[config.mk]
export PLATFORM = asap7
export DESIGN_NAME = riscv_mem_ctrl
export DESIGN_NICKNAME = d
export VERILOG_FILES = /design/src/rtl/riscv_mem_ctrl_pkg.sv /design/src/rtl/riscv_mem_ctrl_lane.sv /design/src/rtl/riscv_mem_ctrl.sv
export SDC_FILE = /design/constraint.sdc
export NUM_CORES = 1
export LEC_CHECK = 0
export BUFFER_PORTS_ARGS = -buffer_cell BUFx2_ASAP7_75t_R
export CAP_MARGIN = 15
export CORE_UTILIZATION = 45
export CORNER = TC
export DETAILED_ROUTE_END_ITERATION = 10
export PLACE_DENSITY = 0.7
export SLEW_MARGIN = 20
export SYNTH_ARGS = -nofsm -noshare
export SYNTH_HDL_FRONTEND = slang
export SYNTH_SLANG_ARGS = --single-unit
[constraint.sdc]
# times in ps, capacitances in fF
create_clock -name clk -period 395 [get_ports clk]
set_clock_uncertainty 20 [all_clocks]
set_input_delay 39.5 -clock clk [delete_from_list [all_inputs] [get_ports clk]]
set_output_delay 39.5 -clock clk [all_outputs]
set_load 1 [all_outputs]
[src/rtl/riscv_mem_ctrl_pkg.sv]
// riscv_mem_ctrl_pkg: shared access-size codes, controller state encoding
// and the alignment rule used by the load/store sequencer.
package riscv_mem_ctrl_pkg;

    localparam logic [1:0] MEM_SIZE_B = 2'b00;
    localparam logic [1:0] MEM_SIZE_H = 2'b01;
    localparam logic [1:0] MEM_SIZE_W = 2'b10;

    typedef enum logic [1:0] {
        MEMC_IDLE = 2'd0,
        MEMC_RD   = 2'd1,
        MEMC_CAP  = 2'd2,
        MEMC_WR   = 2'd3
    } memc_state_e;

    // Size 11 is never legal; halves need even, words need 4-byte alignment.
    function automatic logic misaligned(logic [1:0] size, logic [1:0] off);
        logic bad;
        bad = 1'b0;
        unique case (1'b1)
            (size == MEM_SIZE_B): bad = 1'b0;
            (size == MEM_SIZE_H): bad = off[0];
            (size == MEM_SIZE_W): bad = (off != 2'b00);
            default:              bad = 1'b1;
        endcase
        return bad;
    endfunction

endpackage

[src/rtl/riscv_mem_ctrl_lane.sv]
// riscv_mem_lane: combinational lane logic for the memory controller.
// Ports: rdata_i/wdata_i words, size_i, uns_i, off_i -> ext_o (extended load), merged_o (RMW word).
module riscv_mem_lane
    import riscv_mem_ctrl_pkg::*;
(
    input  logic [31:0] rdata_i,
    input  logic [31:0] wdata_i,
    input  logic [1:0]  size_i,
    input  logic        uns_i,
    input  logic [1:0]  off_i,
    output logic [31:0] ext_o,
    output logic [31:0] merged_o
);

    logic [7:0]  byte_v;
    logic [15:0] half_v;

    always_comb begin
        byte_v   = rdata_i[{off_i, 3'b000} +: 8];
        half_v   = off_i[1] ? rdata_i[31:16] : rdata_i[15:0];
        ext_o    = rdata_i;
        merged_o = rdata_i;
        unique case (1'b1)
            (size_i == MEM_SIZE_B): begin
                ext_o = {{24{~uns_i & byte_v[7]}}, byte_v};
                merged_o[{off_i, 3'b000} +: 8] = wdata_i[7:0];
            end
            (size_i == MEM_SIZE_H): begin
                ext_o = {{16{~uns_i & half_v[15]}}, half_v};
                merged_o[{off_i[1], 4'b0000} +: 16] = wdata_i[15:0];
            end
            default: begin
                ext_o    = rdata_i;
                merged_o = wdata_i;
            end
        endcase
    end

endmodule

[src/rtl/riscv_mem_ctrl.sv]
// riscv_mem_ctrl: sequences CPU loads/stores onto the word-wide bridge port,
// using read-modify-write for SB/SH. Ports: req_* (CPU side), resp_* (completion), mem_* (bridge).
module riscv_mem_ctrl
    import riscv_mem_ctrl_pkg::*;
#(
    parameter int ADDR_W = 32,
    parameter int DATA_W = 32
) (
    input  logic              clk,
    input  logic              rst,
    input  logic              req_valid,
    output logic              req_ready,
    input  logic              req_we,
    input  logic [1:0]        req_size,
    input  logic              req_unsigned,
    input  logic [ADDR_W-1:0] req_addr,
    input  logic [DATA_W-1:0] req_wdata,
    output logic              resp_valid,
    output logic [DATA_W-1:0] resp_rdata,
    output logic              resp_err,
    output logic [ADDR_W-1:0] mem_addr,
    output logic [DATA_W-1:0] mem_wdata,
    output logic              mem_we,
    input  logic [DATA_W-1:0] mem_rdata
);

    memc_state_e       state_q;
    logic              ready_q;
    logic              rvalid_q;
    logic              rerr_q;
    logic [DATA_W-1:0] rdata_q;
    logic [ADDR_W-1:0] maddr_q;
    logic [DATA_W-1:0] mwdata_q;
    logic              mwe_q;

    logic [1:0]        off_q;
    logic [1:0]        size_q;
    logic              uns_q;
    logic              we_q;
    logic [DATA_W-1:0] wdata_q;

    logic [31:0]       ext;
    logic [31:0]       merged;

    riscv_mem_lane u_lane (
        .rdata_i  (mem_rdata),
        .wdata_i  (wdata_q),
        .size_i   (size_q),
        .uns_i    (uns_q),
        .off_i    (off_q),
        .ext_o    (ext),
        .merged_o (merged)
    );

    always_ff @(posedge clk or negedge rst) begin
        if (!rst) begin
            state_q  <= MEMC_IDLE;
            ready_q  <= 1'b1;
            rvalid_q <= 1'b0;
            rerr_q   <= 1'b0;
            rdata_q  <= '0;
            maddr_q  <= '0;
            mwdata_q <= '0;
            mwe_q    <= 1'b0;
            off_q    <= '0;
            size_q   <= '0;
            uns_q    <= 1'b0;
            we_q     <= 1'b0;
            wdata_q  <= '0;
        end else begin
            rvalid_q <= 1'b0;
            rerr_q   <= 1'b0;
            mwe_q    <= 1'b0;
            unique case (state_q)
                MEMC_IDLE: begin
                    if (req_valid) begin
                        off_q   <= req_addr[1:0];
                        size_q  <= req_size;
                        uns_q   <= req_unsigned;
                        we_q    <= req_we;
                        wdata_q <= req_wdata;
                        if (misaligned(req_size, req_addr[1:0])) begin
                            // Rejected without touching the bridge; stay ready.
                            rvalid_q <= 1'b1;
                            rerr_q   <= 1'b1;
                            rdata_q  <= '0;
                        end else if (req_we && req_size == MEM_SIZE_W) begin
                            state_q  <= MEMC_WR;
                            ready_q  <= 1'b0;
                            maddr_q  <= {req_addr[ADDR_W-1:2], 2'b00};
                            mwdata_q <= req_wdata;
                            mwe_q    <= 1'b1;
                        end else begin
                            state_q  <= MEMC_RD;
                            ready_q  <= 1'b0;
                            maddr_q  <= {req_addr[ADDR_W-1:2], 2'b00};
                        end
                    end
                end
                MEMC_RD: begin
                    state_q <= MEMC_CAP;
                end
                MEMC_CAP: begin
                    if (we_q) begin
                        state_q  <= MEMC_WR;
                        mwdata_q <= merged;
                        mwe_q    <= 1'b1;
                    end else begin
                        state_q  <= MEMC_IDLE;
                        ready_q  <= 1'b1;
                        rvalid_q <= 1'b1;
                        rdata_q  <= ext;
                    end
                end
                MEMC_WR: begin
                    state_q  <= MEMC_IDLE;
                    ready_q  <= 1'b1;
                    rvalid_q <= 1'b1;
                    rdata_q  <= '0;
                end
                default: begin
                    state_q <= MEMC_IDLE;
                    ready_q <= 1'b1;
                end
            endcase
        end
    end

    assign req_ready  = ready_q;
    assign resp_valid = rvalid_q;
    assign resp_err   = rerr_q;
    assign resp_rdata = rdata_q;
    assign mem_addr   = maddr_q;
    assign mem_wdata  = mwdata_q;
    assign mem_we     = mwe_q;

endmodule

-- Word-level counts from Yosys, hierarchy flattened
Index checks and enable logic that the tools add are counted.
- word-level logic and storage cells: 85
- output and inout port bits: 100
- flip-flop bits (word level): 138
- bits of input ports: 103
- $add $sub $neg: 2
- shift operators: 5
- bitwise operators: 4
- reductions and logical operators: 13
- eq/ne operators: 12
- mux-type cells: 36
- operators with widths (cell ; number):
    $mux W32 ; 7
    $pmux W32 S2 ; 3
    $pmux W32 S3 ; 1
    $bwmux W32 ; 2
    $shift A16 B7 Y32 const A ; 1
    $shift A8 B7 Y32 const A ; 1
    $shiftx A16 B7 Y32 ; 1
    $shiftx A32 B6 Y8 ; 1
    $shiftx A8 B7 Y32 ; 1
    $mux W16 ; 1
    $neg A5 Y7 ; 2
    $mux W1 ; 13
    $ne A2 B2 Y1 const B ; 6
    $pmux W1 S3 ; 3
    $mux W2 ; 4
    $pmux W2 S4 ; 1
    $reduce_and A4 Y1 ; 2
    $eq A2 B1 Y1 const B ; 3
    $eq A2 B2 Y1 const B ; 3
    $logic_not A2 Y1 ; 3
    $reduce_and A5 Y1 ; 1
    $reduce_and A2 Y1 ; 2
    $reduce_bool A2 Y1 ; 2
    $reduce_and A3 Y1 ; 1
    5 further kinds ; 7

-- Depth between registers and ports, before layout
Gate-level depths: netlist (run 1).
- depth after elaboration: 7
- depth in mapped cells: 7
- mapped depth without buffers: 6

-- Cells and area by module
A second synthesis (run 1) with hierarchy kept.
- cells, all modules: 827
- area, all modules: 114.424 µm²
- modules (own cells, without submodules) (module ; seq. area each (µm²) ; cells an instance ; area an instance (µm²) ; times used):
    riscv_mem_ctrl ; 52.313 ; 604 ; 91.344 ; 1
    riscv_mem_lane ; 0.000 ; 223 ; 23.080 ; 1

-- Worst setup path before layout (run 1)
Ideal clock, no wire load.
- path type: register -> register
- start point: reg state_q[1]
- end point: reg mwdata_q[0] (netlist: mem_wdata[0])
- buffers on the path: 2
- period minus slack after synthesis: 296.1 ps
- library setup time: 28.4 ps
- required time: 346.6 ps
- slack: 98.9 ps
- stages on the path, launching flop included: 7
- data arrival time: 247.8 ps
- cell sequence: DFFASRHQNx1 -> INVx2 -> AND2x2 -> BUFx3 -> BUFx3 -> OAI21x1 -> OAI22x1
- cells in the longest elaborated chain, start to end: 3
- elaborated cells on any way between the ends: 9
- those cells by class: 5 x eq/ne; 1 x mux; 3 x reduce/logical
- RTL lines (what ; line ; text):
    from (decl) ; riscv_mem_ctrl.sv:27 ; memc_state_e state_q;
    from (signal assigned) ; riscv_mem_ctrl.sv:57 ; state_q <= MEMC_IDLE;
    from (signal assigned) ; riscv_mem_ctrl.sv:88 ; state_q <= MEMC_WR;
    from (signal assigned) ; riscv_mem_ctrl.sv:94 ; state_q <= MEMC_RD;
    $eq A2 B2 Y1 or $logic_not A2 Y1 (tied branches) ; riscv_mem_ctrl.sv:74 ; unique case (state_q)
    $ne A2 B2 Y1 (no line) or $reduce_bool A2 Y1 (tied branches) ; -- ;
    $reduce_and A5 Y1 (no line) ; -- ;
    to (signal assigned) ; riscv_mem_ctrl.sv:91 ; mwdata_q <= req_wdata;
    to (signal assigned) ; riscv_mem_ctrl.sv:106 ; mwdata_q <= merged;
    to (decl) ; riscv_mem_ctrl.sv:33 ; logic [DATA_W-1:0] mwdata_q;
Parallel ways exist; a longest one is shown, timed or not.
A chain may end at the register's enable or synchronous reset.

-- Final worst setup path (run 1)
- start point: reg state_q[0]
- end point: reg maddr_q[16] (netlist: mem_addr[16])
- cells in the longest elaborated chain, start to end: 2
- RTL lines (what ; line ; text):
    $logic_not A2 Y1 ; riscv_mem_ctrl.sv:74 ;
    $reduce_and A3 Y1 (no line) ; -- ;
    to (signal assigned) ; riscv_mem_ctrl.sv:90 ; maddr_q <= {req_addr[ADDR_W-1:2], 2'b00};
    to (signal assigned) ; riscv_mem_ctrl.sv:96 ; maddr_q <= {req_addr[ADDR_W-1:2], 2'b00};
    to (decl) ; riscv_mem_ctrl.sv:32 ; logic [ADDR_W-1:0] maddr_q;
No other way between the ends.

==> PnR_summary.wiki, run 1 <==
{| class="wikitable"
! Metric !! Value
|-
| Status || finished clean
|-
| Switching Power || 1.011 mW
|-
| Sequential share of the synthesized area || 0.4643
|-
| TritonCTS clock tree || built
|-
| CTS H-tree lvls || 4
|-
| Ratio of routed vias to standard cells || 6.933
|-
| Clock sinks || 138
|-
| Area overhead of the layout relative to synthesis || 40.30%
|-
| Row count || 58
|-
| Drt pass-1 iters || 4
|-
| Routability congestion estimate || 0.5855
|-
| HPWL after detailed placement || 2.151 mm
|-
| Maximum fanout count along the critical path || 62
|-
| Clock slew at the register clock pins of the worst setup and hold paths || 20 ps
|-
| #FFs+latches synth || 138
|-
| Antenna Cells || 0
|-
| Pin count of the biggest net entering global routing || 64
|-
| DIE AREA || 317.6 um^2
|-
| CP required || 442 ps
|-
| Cell area power density || 16120 nW/um^2
|-
| Slew margin rel. || 0.2554
|-
| Setup repair after global routing missed its margin || no
|-
| Worst hold path type || in2reg
|-
| Internal power consumption || 1.537 mW
|-
| Detail-routed net length per standard cell || 2.146 um
|-
| Worst path arrival time || 418 ps
|-
| Number of buffers inserted to repair setup after CTS || 0
|-
| Fraction of final layout cells with drive strength greater than 1 || 0.4573
|-
| Buffers on Ports || 200
|-
| Master of the slowest instance on the critical path || DFFASRHQNx1_ASAP7_75t_R
|-
| Worst Setup Slack, final || 24.22 ps
|-
| Number of nets in the final layout || 1472
|-
| Maximum single-stage delay on the critical path || 103 ps
|-
| First DRT Iteration DRCs || 290
|-
| Horizontal die dimension || 17.82 um
|-
| Antenna Violating Nets Remaining || 0
|-
| Clock buffers created by TritonCTS || 17
|-
| First-pass GRT wire length || 4.927 mm
|-
| Total of fill cells in the finished design || 1351
|-
| Commonest non-fill, non-tap cell in the layout || BUFx2_ASAP7_75t_R
|-
| Total gr overflow || 0
|-
| Sum Neg Setup Slack || 0 ps
|-
| Crit path cell chain || NAND3x2 > BUFx3 > NOR2x1 > BUFx6f > NOR2x1 > AO21x1 > BUFx2
|-
| Maximum achievable frequency || 2697 MHz
|-
| Syn. warnings || 1
|-
| Area inside the core boundary || 246.9 um^2
|-
| Gate count after technology mapping || 808
|-
| Endpoints failing hold || 0
|-
| Static Leak || 109.4 nW
|-
| Number of max-capacitance violations reported || 0
|-
| Peak VDD IR || 0.004835 V
|-
| Share of total power in sequential cells || 0.313
|-
| Net Sw Frac || 0.3968
|-
| Total number of vias || 10386
|-
| Clock latency on the worst-skew pair || 86 ps
|-
| Commonest cells after routing, fill and taps aside || BUFx2_ASAP7_75t_R, DFFASRHQNx1_ASAP7_75t_R, TIEHIx1_ASAP7_75t_R
|-
| Via count of the first global-routing pass || 9361
|-
| Worst-Margin Slew || 238.3 ps
|-
| Root Buffer || BUFx4_ASAP7_75t_R
|-
| Combinational power share || 0.521
|-
| Top-Level Pins || 203
|-
| CP endpoint kind || register
|-
| Power Total || 2.548 mW
|-
| Start-to-end type of the worst setup path || reg2reg
|-
| Total wire length || 3.214 mm
|-
| Final critical-path required period || 370.8 ps
|-
| Effective utilization at floorplan || 0.4562
|-
| Resized Gates After CTS || 0
|-
| Setup-failing EPs final || 0
|-
| Clock network fraction of total power || 0.166
|-
| Syn_area_per_cell || 0.1394 um^2
|-
| Top cell by count, worst path || NOR2x1_ASAP7_75t_R
|-
| Worst-case clock buffer depth || 2
|-
| Drt drc || 0
|-
| Cell variety after synth || 29
|-
| GRT Util Overall || 0.1209
|-
| Vertical die dimension || 17.82 um
|-
| Post-Synthesis Cell Area || 112.7 um^2
|-
| Dpl ws || 55.17 ps
|-
| Share of the cycle needed by the critical path after routing || 0.9387
|-
| Final number of max-transition violations || 0
|-
| Nature of the critical path startpoint || register
|}
routing by layer:
layer,wire length (um),global-route usage
M2,1117,0.2802
M3,1588,0.2439
M4,384,0.03458
M5,124,0.03487
M6,0,0
M7,0,0
cells by family after synthesis:
group | synth area share
other | 0.0007765
AO/OA/AOI/OAI | 0.3430
AND/OR/NAND/NOR | 0.09176
flip-flops | 0.4643
buffers and inverters | 0.1002
worst max-delay path, delay by kind of cell (launching register included):
family | cells | cell delay, ps
AOI/OAI and AO/OA | 1 | 20
buffers and inverters | 3 | 89
and+or+nand+nor | 3 | 80
DFF | 1 | 103
state kept, by name, indices dropped and copies added (netlist names):
register    flops
resp_rdata     32
resp_err        1
req_ready       1
we_q            1
mem_wdata      32
off_q           2
size_q          2
resp_valid      1
uns_q           1
wdata_q        32
state_q         2
mem_we          1
mem_addr       30
path summary, 6_finish.rpt:
check	start	to	slack, ps	cells after the start
max in group asynchronous	rst	wdata_q[27]	241	5
setup reg to reg	state_q[0]	mem_addr[16]	24	7
hold reg to reg	req_ready	req_ready	37	1
hold / removal	req_addr[6]	mem_addr[6]	2	5
setup / recovery	state_q[0]	mem_addr[16]	24	7
min in group asynchronous	rst	mem_wdata[23]	5	5
synth_stat cells, drive strengths merged:
master     instances  area [um^2]
OR3                5       0.4374
NAND3              1       0.2916
TIEHI              1      0.04374
AO32              41        4.782
OA21              36        3.674
AO22              45        6.182
NOR2              57        4.986
OR2                4       0.3499
TIELO              1      0.04374
AND2              29        2.595
NAND2             13        1.137
OR4                1       0.1021
BUF               67        5.263
OAI21             39        4.549
DFFASRHQN        138        52.31
AOI21              1       0.1166
OAI22              9        1.312
OA22               2       0.2916
AO21             129        11.28
AO221             15        2.187
AND3               5       0.4374
OA211             26        3.033
INV              136        6.022
AO222              7        1.225
final cells by class:
type	count	area [um^2]	area share
flip-flops and latches	138	52.31	0.3310
multi-input cells	465	48.97	0.3098
repair buffers	471	34.98	0.2213
tie cells	140	6.124	0.03874
inverters	136	6.022	0.03810
clock buffers	18	3.572	0.02260
well taps	116	3.383	0.02140
clock inverters	14	2.697	0.01706
power by group through the flow:
stage                     registers, mW  logic (mW)  clock network (mW)
after floorplan                   0.774       0.942                   0
after global placement            0.801        1.16                   0
after detailed placement          0.803        1.17                   0
after CTS                         0.795        1.31               0.426
after global routing              0.807        1.39               0.438
final                             0.797        1.33               0.422
repair_timing:
item,CTS,global route
endpoints found under the hold margin,178,3
hold buffers,250,3
setup endpoints to repair,0,0
metrics by stage:
step / utilization / hold slack (ps) / std cells / instance area [um^2]
2_1_floorplan: - / -7.168 / 946 / 118.7
3_3_place_gp: 0.5400 / 36.45 / 1213 / 133.3
3_5_place_dp: 0.5400 / 37.10 / 1213 / 133.3
4_1_cts: 0.6392 / -0.1868 / 1495 / 157.8
5_1_grt: 0.6401 / 0.0005135 / 1498 / 158.1
6_report: 0.6401 / 2.079 / 1498 / 158.1
No activity file was read; power rests on OpenSTA's default activity.
==> run 2: changes to the inputs <==
--- a/config.mk
+++ b/config.mk
@@ -10,7 +10,7 @@
 export CORE_UTILIZATION = 45
 export CORNER = TC
 export DETAILED_ROUTE_END_ITERATION = 10
-export PLACE_DENSITY = 0.7
+export PLACE_DENSITY_LB_ADDON = 0.12
 export SLEW_MARGIN = 20
 export SYNTH_ARGS = -nofsm -noshare
 export SYNTH_HDL_FRONTEND = slang
==> constraint.sdc (replaced) <==
# times in ps, capacitances in fF
create_clock -name clk -period 397 [get_ports clk]
set_clock_uncertainty 20 [all_clocks]
set_input_delay 39.7 -clock clk [delete_from_list [all_inputs] [get_ports clk]]
set_output_delay 39.7 -clock clk [all_outputs]
set_load 1 [all_outputs]
==> PnR_summary.wiki, run 2 (synthesized netlist as in run 1, its figures left out) <==
{| class="wikitable"
! Metric !! Value
|-
| Status || finished clean
|-
| Pin count of the biggest net entering global routing || 64 (unchanged)
|-
| Worst path arrival time || 419 ps (about the same)
|-
| Worst-case clock buffer depth || 2 (unchanged)
|-
| Clock sinks || 138 (unchanged)
|-
| Setup repair after global routing missed its margin || no
|-
| Row count || 58 (unchanged)
|-
| Final number of max-transition violations || 0 (unchanged)
|-
| Worst min-delay path startpoint || req_addr[25]
|-
| Start-to-end type of the worst setup path || reg2reg
|-
| Clock buffers created by TritonCTS || 17 (unchanged)
|-
| Slew margin rel. || 0.2425 (-0.01290)
|-
| Reg2Reg Capture Point || mem_wdata[6]
|-
| Routability congestion estimate || 0.6066 (+3.6%)
|-
| Power Total || 2.521 mW (-1.0%)
|-
| Number of buffers inserted to repair setup after CTS || 0 (unchanged)
|-
| Share of the cycle needed by the critical path after routing || 0.9389 (about the same)
|-
| Antenna Cells || 0 (unchanged)
|-
| Static Leak || 110.1 nW (+0.72%)
|-
| M4 Routed Length || 361 um (-6.0%)
|-
| Total number of vias || 10295 (-0.88%)
|-
| First-pass GRT wire length || 4.906 mm (-0.43%)
|-
| Number of nets in the final layout || 1482 (+0.68%)
|-
| Area inside the core boundary || 246.9 um^2 (unchanged)
|-
| Clock slew at the register clock pins of the worst setup and hold paths || 19 ps (about the same)
|-
| CTS H-tree lvls || 4 (unchanged)
|-
| Reg2reg setup slack || 24 ps (about the same)
|-
| Area overhead of the layout relative to synthesis || 40.58%
|-
| Total wire length || 3.246 mm (+1.0%)
|-
| Commonest non-fill, non-tap cell in the layout || BUFx2_ASAP7_75t_R
|-
| Buffers on Ports || 200 (unchanged)
|-
| Final critical-path required period || 372.7 ps (+1.950 ps)
|-
| Root Buffer || BUFx4_ASAP7_75t_R
|-
| Commonest cells after routing, fill and taps aside || BUFx2_ASAP7_75t_R, DFFASRHQNx1_ASAP7_75t_R, TIEHIx1_ASAP7_75t_R
|-
| Fin util || 0.6414 (+0.001299)
|-
| CP endpoint kind || register
|-
| Drt drc || 0 (unchanged)
|-
| Maximum achievable frequency || 2683 MHz (-0.52%)
|-
| Number of max-capacitance violations reported || 0 (unchanged)
|-
| Worst-Margin Slew || 242.4 ps (+4.128 ps)
|-
| TritonCTS clock tree || built
|-
| Top-Level Pins || 203 (unchanged)
|-
| Horizontal die dimension || 17.82 um (unchanged)
|-
| M3 wirelength from detailed routing || 1.589 mm (about the same)
|-
| Antenna Violating Nets Remaining || 0 (unchanged)
|-
| Endpoint of the worst hold path || mem_addr[25]
|-
| Ratio of routed vias to standard cells || 6.827 (-1.5%)
|-
| HPWL after detailed placement || 2.177 mm (+1.2%)
|-
| Total gr overflow || 0 (unchanged)
|-
| Dpl ws || 61.56 ps (+6.388 ps)
|-
| CP required || 443 ps (about the same)
|-
| Endpoints failing hold || 0 (unchanged)
|-
| Nature of the critical path startpoint || register
|-
| Peak VDD IR || 0.006388 V (+32%)
|-
| Fraction of final layout cells with drive strength greater than 1 || 0.4612 (+0.003899)
|-
| First DRT Iteration DRCs || 349 (+20%)
|-
| Post-route M2 wirelength || 1.152 mm (+3.1%)
|-
| Clock latency on the worst-skew pair || 86 ps (about the same)
|-
| Via count of the first global-routing pass || 9285 (-0.81%)
|-
| Setup-failing EPs final || 0 (unchanged)
|-
| GRT Util Overall || 0.1209 (about the same)
|-
| Drt pass-1 iters || 4 (unchanged)
|-
| Worst Setup Slack, final || 24.27 ps (+0.04970 ps)
|-
| Cell depth of the worst hold path || 5 (unchanged)
|-
| Path depth of the worst reg2reg path || 9 (+2)
|-
| Cell area power density || 15920 nW/um^2 (-1.3%)
|-
| Worst reg2reg startpoint || state_q[1]
|-
| Sum Neg Setup Slack || 0 ps (unchanged)
|-
| Vertical die dimension || 17.82 um (unchanged)
|-
| Detail-routed net length per standard cell || 2.153 um (+0.33%)
|-
| Total of fill cells in the finished design || 1377 (+1.9%)
|-
| Effective utilization at floorplan || 0.4562 (unchanged)
|-
| Worst hold path type || in2reg
|-
| Maximum fanout count along the critical path || 18 (-71%)
|-
| DIE AREA || 317.6 um^2 (unchanged)
|}
-- run 2: cell count changes in the layout (fill, tap and decap cells not counted), sizes merged --
cell / previous run / this run
CKINVDC: 5 / 3
BUF: 489 / 500
INV: 145 / 146
-- run 2: metal layers --
layer / part of all wire / vias up / track usage
M2: 0.35 / 5528 / 0.2847
M4: 0.11 / 163 / 0.03360
M3: 0.49 / 795 / 0.2399
M1: - / 3809 / -
M5: 0.044 / 0 / 0.03588
M6: 0 / 0 / 0
M7: 0 / - / 0
-- run 2: critical path: stages, from the launching register on --
cell                     delay, ps
DFFASRHQNx1_ASAP7_75t_R         85
INVx2_ASAP7_75t_R               33
NAND2x1_ASAP7_75t_R             16
OA21x2_ASAP7_75t_R              28
INVx2_ASAP7_75t_R               36
BUFx6f_ASAP7_75t_R              42
OAI21x1_ASAP7_75t_R             19
BUFx2_ASAP7_75t_R               24
OAI22x1_ASAP7_75t_R             13
BUFx2_ASAP7_75t_R               23
-- run 2: power by group --
group | internal [mW] | switching (mW) | leakage, nW
sequential | 0.653 | 0.132 | 22.9
clock | 0.215 | 0.191 | 7.21
combinational | 0.666 | 0.665 | 80.1
total | 1.53 | 0.987 | 110
-- run 2: what timing repair did --
item / 4_1_cts / 5_1_grt
gates resized for setup: 0 / 0
endpoints found under the hold margin: 179 / 11
hold buffers: 249 / 11
setup endpoints to repair: 0 / 0
-- run 2: cell type report --
type	instances	area [um^2]	area share
Inverter	136	6.022	0.03802
Multi-Input combinational cell	465	48.97	0.3092
Tie cell	140	6.124	0.03866
Tap cell	116	3.383	0.02136
Clock inverter	13	1.954	0.01234
Timing Repair Buffer	481	35.87	0.2265
Clock buffer	19	3.747	0.02366
Sequential cell	138	52.31	0.3303
-- run 2: stage by stage --
stage | area (um^2) | hold WS, ps | instances
2_1_floorplan | 118.7 | -6.968 | 946
3_3_place_gp | 133.7 | 36.78 | 1216
3_5_place_dp | 133.7 | 37.03 | 1216
4_1_cts | 157.6 | 0.03884 | 1497
5_1_grt | 158.4 | 0.01481 | 1508
6_report | 158.4 | 2.730 | 1508
-- run 2: worst max path at each step --
stage	start	end	depth (start not counted)
after floorplan	state_q[1]	mem_wdata[0]	6
after global placement	size_q[0]	resp_rdata[21]	4
after detailed placement	size_q[0]	resp_rdata[21]	4
after CTS	state_q[1]	mem_wdata[3]	9
after global routing	state_q[1]	mem_wdata[6]	9
final	state_q[1]	mem_wdata[6]	9
==> run 3: changes to the inputs <==
--- a/config.mk
+++ b/config.mk
@@ -7,6 +7,7 @@
 export LEC_CHECK = 0
 export BUFFER_PORTS_ARGS = -buffer_cell BUFx2_ASAP7_75t_R
 export CAP_MARGIN = 15
+export CORE_ASPECT_RATIO = 2
 export CORE_UTILIZATION = 45
 export CORNER = TC
 export DETAILED_ROUTE_END_ITERATION = 10
==> PnR_summary.wiki, run 3 (synthesized netlist as in run 1, its figures left out) <==
{| class="wikitable"
! Metric !! Value
|-
| CP required || 453 ps (+10 ps)
|-
| First DRT Iteration DRCs || 204 (-42%)
|-
| Slew margin rel. || 0.2870 (+0.04455)
|-
| Share of the cycle needed by the critical path after routing || 0.8977 (-0.04115)
|-
| Nature of the critical path startpoint || register
|-
| Pin count of the biggest net entering global routing || 64 (unchanged)
|-
| Effective utilization at floorplan || 0.4574 (+0.001189)
|-
| Ratio of routed vias to standard cells || 6.558 (-3.9%)
|-
| Fin util || 0.6484 (+0.006998)
|-
| Status || finished clean
|-
| Horizontal die dimension || 13.19 um (-26%)
|-
| Setup-failing EPs final || 0 (unchanged)
|-
| Power Total || 2.661 mW (+5.6%)
|-
| Master of the slowest instance on the critical path || DFFASRHQNx1_ASAP7_75t_R
|-
| Crit-path leading delay family || compound AO/OA/AOI/OAI gates
|-
| Routability congestion estimate || 0.5952 (-1.9%)
|-
| Clock sinks || 138 (unchanged)
|-
| Maximum achievable frequency || 2806 MHz (+4.6%)
|-
| Final number of max-transition violations || 0 (unchanged)
|-
| Endpoints failing hold || 0 (unchanged)
|-
| Antenna Cells || 0 (unchanged)
|-
| Area overhead of the layout relative to synthesis || 41.75%
|-
| Worst-case clock buffer depth || 2 (unchanged)
|-
| GRT Util Overall || 0.1286 (+0.007680)
|-
| Setup repair after global routing missed its margin || no
|-
| Antenna Violating Nets Remaining || 0 (unchanged)
|-
| Number of buffers inserted to repair setup after CTS || 0 (unchanged)
|-
| Worst path arrival time || 412 ps (-7 ps)
|-
| Static Leak || 112.3 nW (+2.0%)
|-
| HPWL after detailed placement || 2.378 mm (+9.2%)
|-
| Cell area power density || 16660 nW/um^2 (+4.7%)
|-
| Maximum fanout count along the critical path || 18 (unchanged)
|-
| Worst hold path type || in2reg
|-
| Worst Setup Slack, final || 40.61 ps (+16.34 ps)
|-
| Total gr overflow || 0 (unchanged)
|-
| Clock buffers created by TritonCTS || 17 (unchanged)
|-
| First-pass GRT wire length || 5.123 mm (+4.4%)
|-
| Vertical die dimension || 24.38 um (+37%)
|-
| Total wire length || 3.350 mm (+3.2%)
|-
| Start-to-end type of the worst setup path || reg2reg
|-
| Root Buffer || BUFx8_ASAP7_75t_R
|-
| Number of buffer and inverter instances along the worst setup path || 3 (-2)
|-
| Sum Neg Setup Slack || 0 ps (unchanged)
|-
| Commonest cells after routing, fill and taps aside || BUFx2_ASAP7_75t_R, DFFASRHQNx1_ASAP7_75t_R, TIEHIx1_ASAP7_75t_R
|-
| # hold bufs at CTS || 231 (-7.2%)
|-
| Clock slew at the register clock pins of the worst setup and hold paths || 12 ps (-7 ps)
|-
| Drt pass-1 iters || 4 (unchanged)
|-
| Drt drc || 0 (unchanged)
|-
| Total number of vias || 10067 (-2.2%)
|-
| Dpl ws || 52.59 ps (-8.973 ps)
|-
| Fraction of final layout cells with drive strength greater than 1 || 0.4530 (-0.008253)
|-
| Maximum single-stage delay on the critical path || 92 ps (+7 ps)
|-
| Peak VDD IR || 0.009805 V (+53%)
|-
| DIE AREA || 321.5 um^2 (+1.2%)
|-
| Resized Gates After CTS || 0 (unchanged)
|-
| Crit path cell chain || INVx2 > BUFx3 > OA21x2 > OAI21x1 > AO221x1 > AO22x2 > BUFx2
|-
| Commonest non-fill, non-tap cell in the layout || BUFx2_ASAP7_75t_R
|-
| Top-Level Pins || 203 (unchanged)
|-
| CTS H-tree lvls || 4 (unchanged)
|-
| Number of nets in the final layout || 1462 (-1.3%)
|-
| Row count || 82 (+41%)
|-
| Clock latency on the worst-skew pair || 83 ps (-3 ps)
|-
| Detail-routed net length per standard cell || 2.182 um (+1.4%)
|-
| Final critical-path required period || 356.4 ps (-16.34 ps)
|-
| TritonCTS clock tree || built
|-
| Via count of the first global-routing pass || 9529 (+2.6%)
|-
| CP endpoint kind || register
|-
| Area inside the core boundary || 246.3 um^2 (-0.26%)
|-
| Buffers on Ports || 200 (unchanged)
|-
| Worst-Margin Slew || 228.2 ps (-14.26 ps)
|-
| Number of max-capacitance violations reported || 0 (unchanged)
|}
[run 3: cell count changes in the layout (fill, tap and decap cells not counted), moves of 2 or more]
cell / before / now
BUFx6f_ASAP7_75t_R: 6 / 9
BUFx3_ASAP7_75t_R: 14 / 12
BUFx10_ASAP7_75t_R: 18 / 4
BUFx2_ASAP7_75t_R: 459 / 439
INVx3_ASAP7_75t_R: 3 / 5
INVx4_ASAP7_75t_R: 2 / 4
CKINVDCx5p33_ASAP7_75t_R: 2 / 0
INVx6_ASAP7_75t_R: 4 / 0
BUFx16f_ASAP7_75t_R: 0 / 16
[run 3: area by class of cell]
class,count,area [um^2]
Tie cell,140,6.124
Timing Repair Buffer,461,34.47
Multi-Input combinational cell,465,48.97
Inverter,136,6.022
Fill cell,1346,86.59
Tap cell,164,4.782
Clock inverter,9,0.7144
Clock buffer,22,6.299
Sequential cell,138,52.31
[run 3: worst paths after layout]
check | from | to | slack, ps | depth (start not counted)
max in group asynchronous | rst | req_ready | 206 | 5
worst max register to register | off_q[1] | mem_wdata[15] | 41 | 7
worst min-delay path | req_size[1] | size_q[1] | 4 | 4
worst min register to register | req_ready | req_ready | 38 | 1
worst max-delay path | off_q[1] | mem_wdata[15] | 41 | 7
min in group asynchronous | rst | mem_wdata[17] | 21 | 5
[run 3: power by group]
part,switching (mW),total [mW],internal (mW)
sequential,0.138,0.793,0.655
combinational,0.664,1.33,0.668
clock,0.193,0.536,0.344
total,0.995,2.66,1.67
[run 3: stage by stage]
stage	hold slack, ps	instances	area (um^2)
2_1_floorplan	-6.968	946	118.7
3_3_place_gp	37.07	1264	135.2
3_5_place_dp	36.44	1264	135.2
4_1_cts	0.007792	1526	159.0
5_1_grt	0.1202	1535	159.7
6_report	3.977	1535	159.7
[run 3: per-layer routing]
layer	global-route usage	routed length, um	up-vias	part of all wire
M1	-	-	3768	-
M2	0.2483	1043	5509	0.31
M3	0.2976	1878	675	0.56
M4	0.03463	297	115	0.089
M5	0.04288	130	0	0.039
M6	0	0	0	0
M7	0	0	-	0
[run 3: tightest hold or removal path, cell delays in order]
cell,delay [ps]
BUFx2_ASAP7_75t_R,15
BUFx2_ASAP7_75t_R,21
AND2x2_ASAP7_75t_R,23
AO21x1_ASAP7_75t_R,18
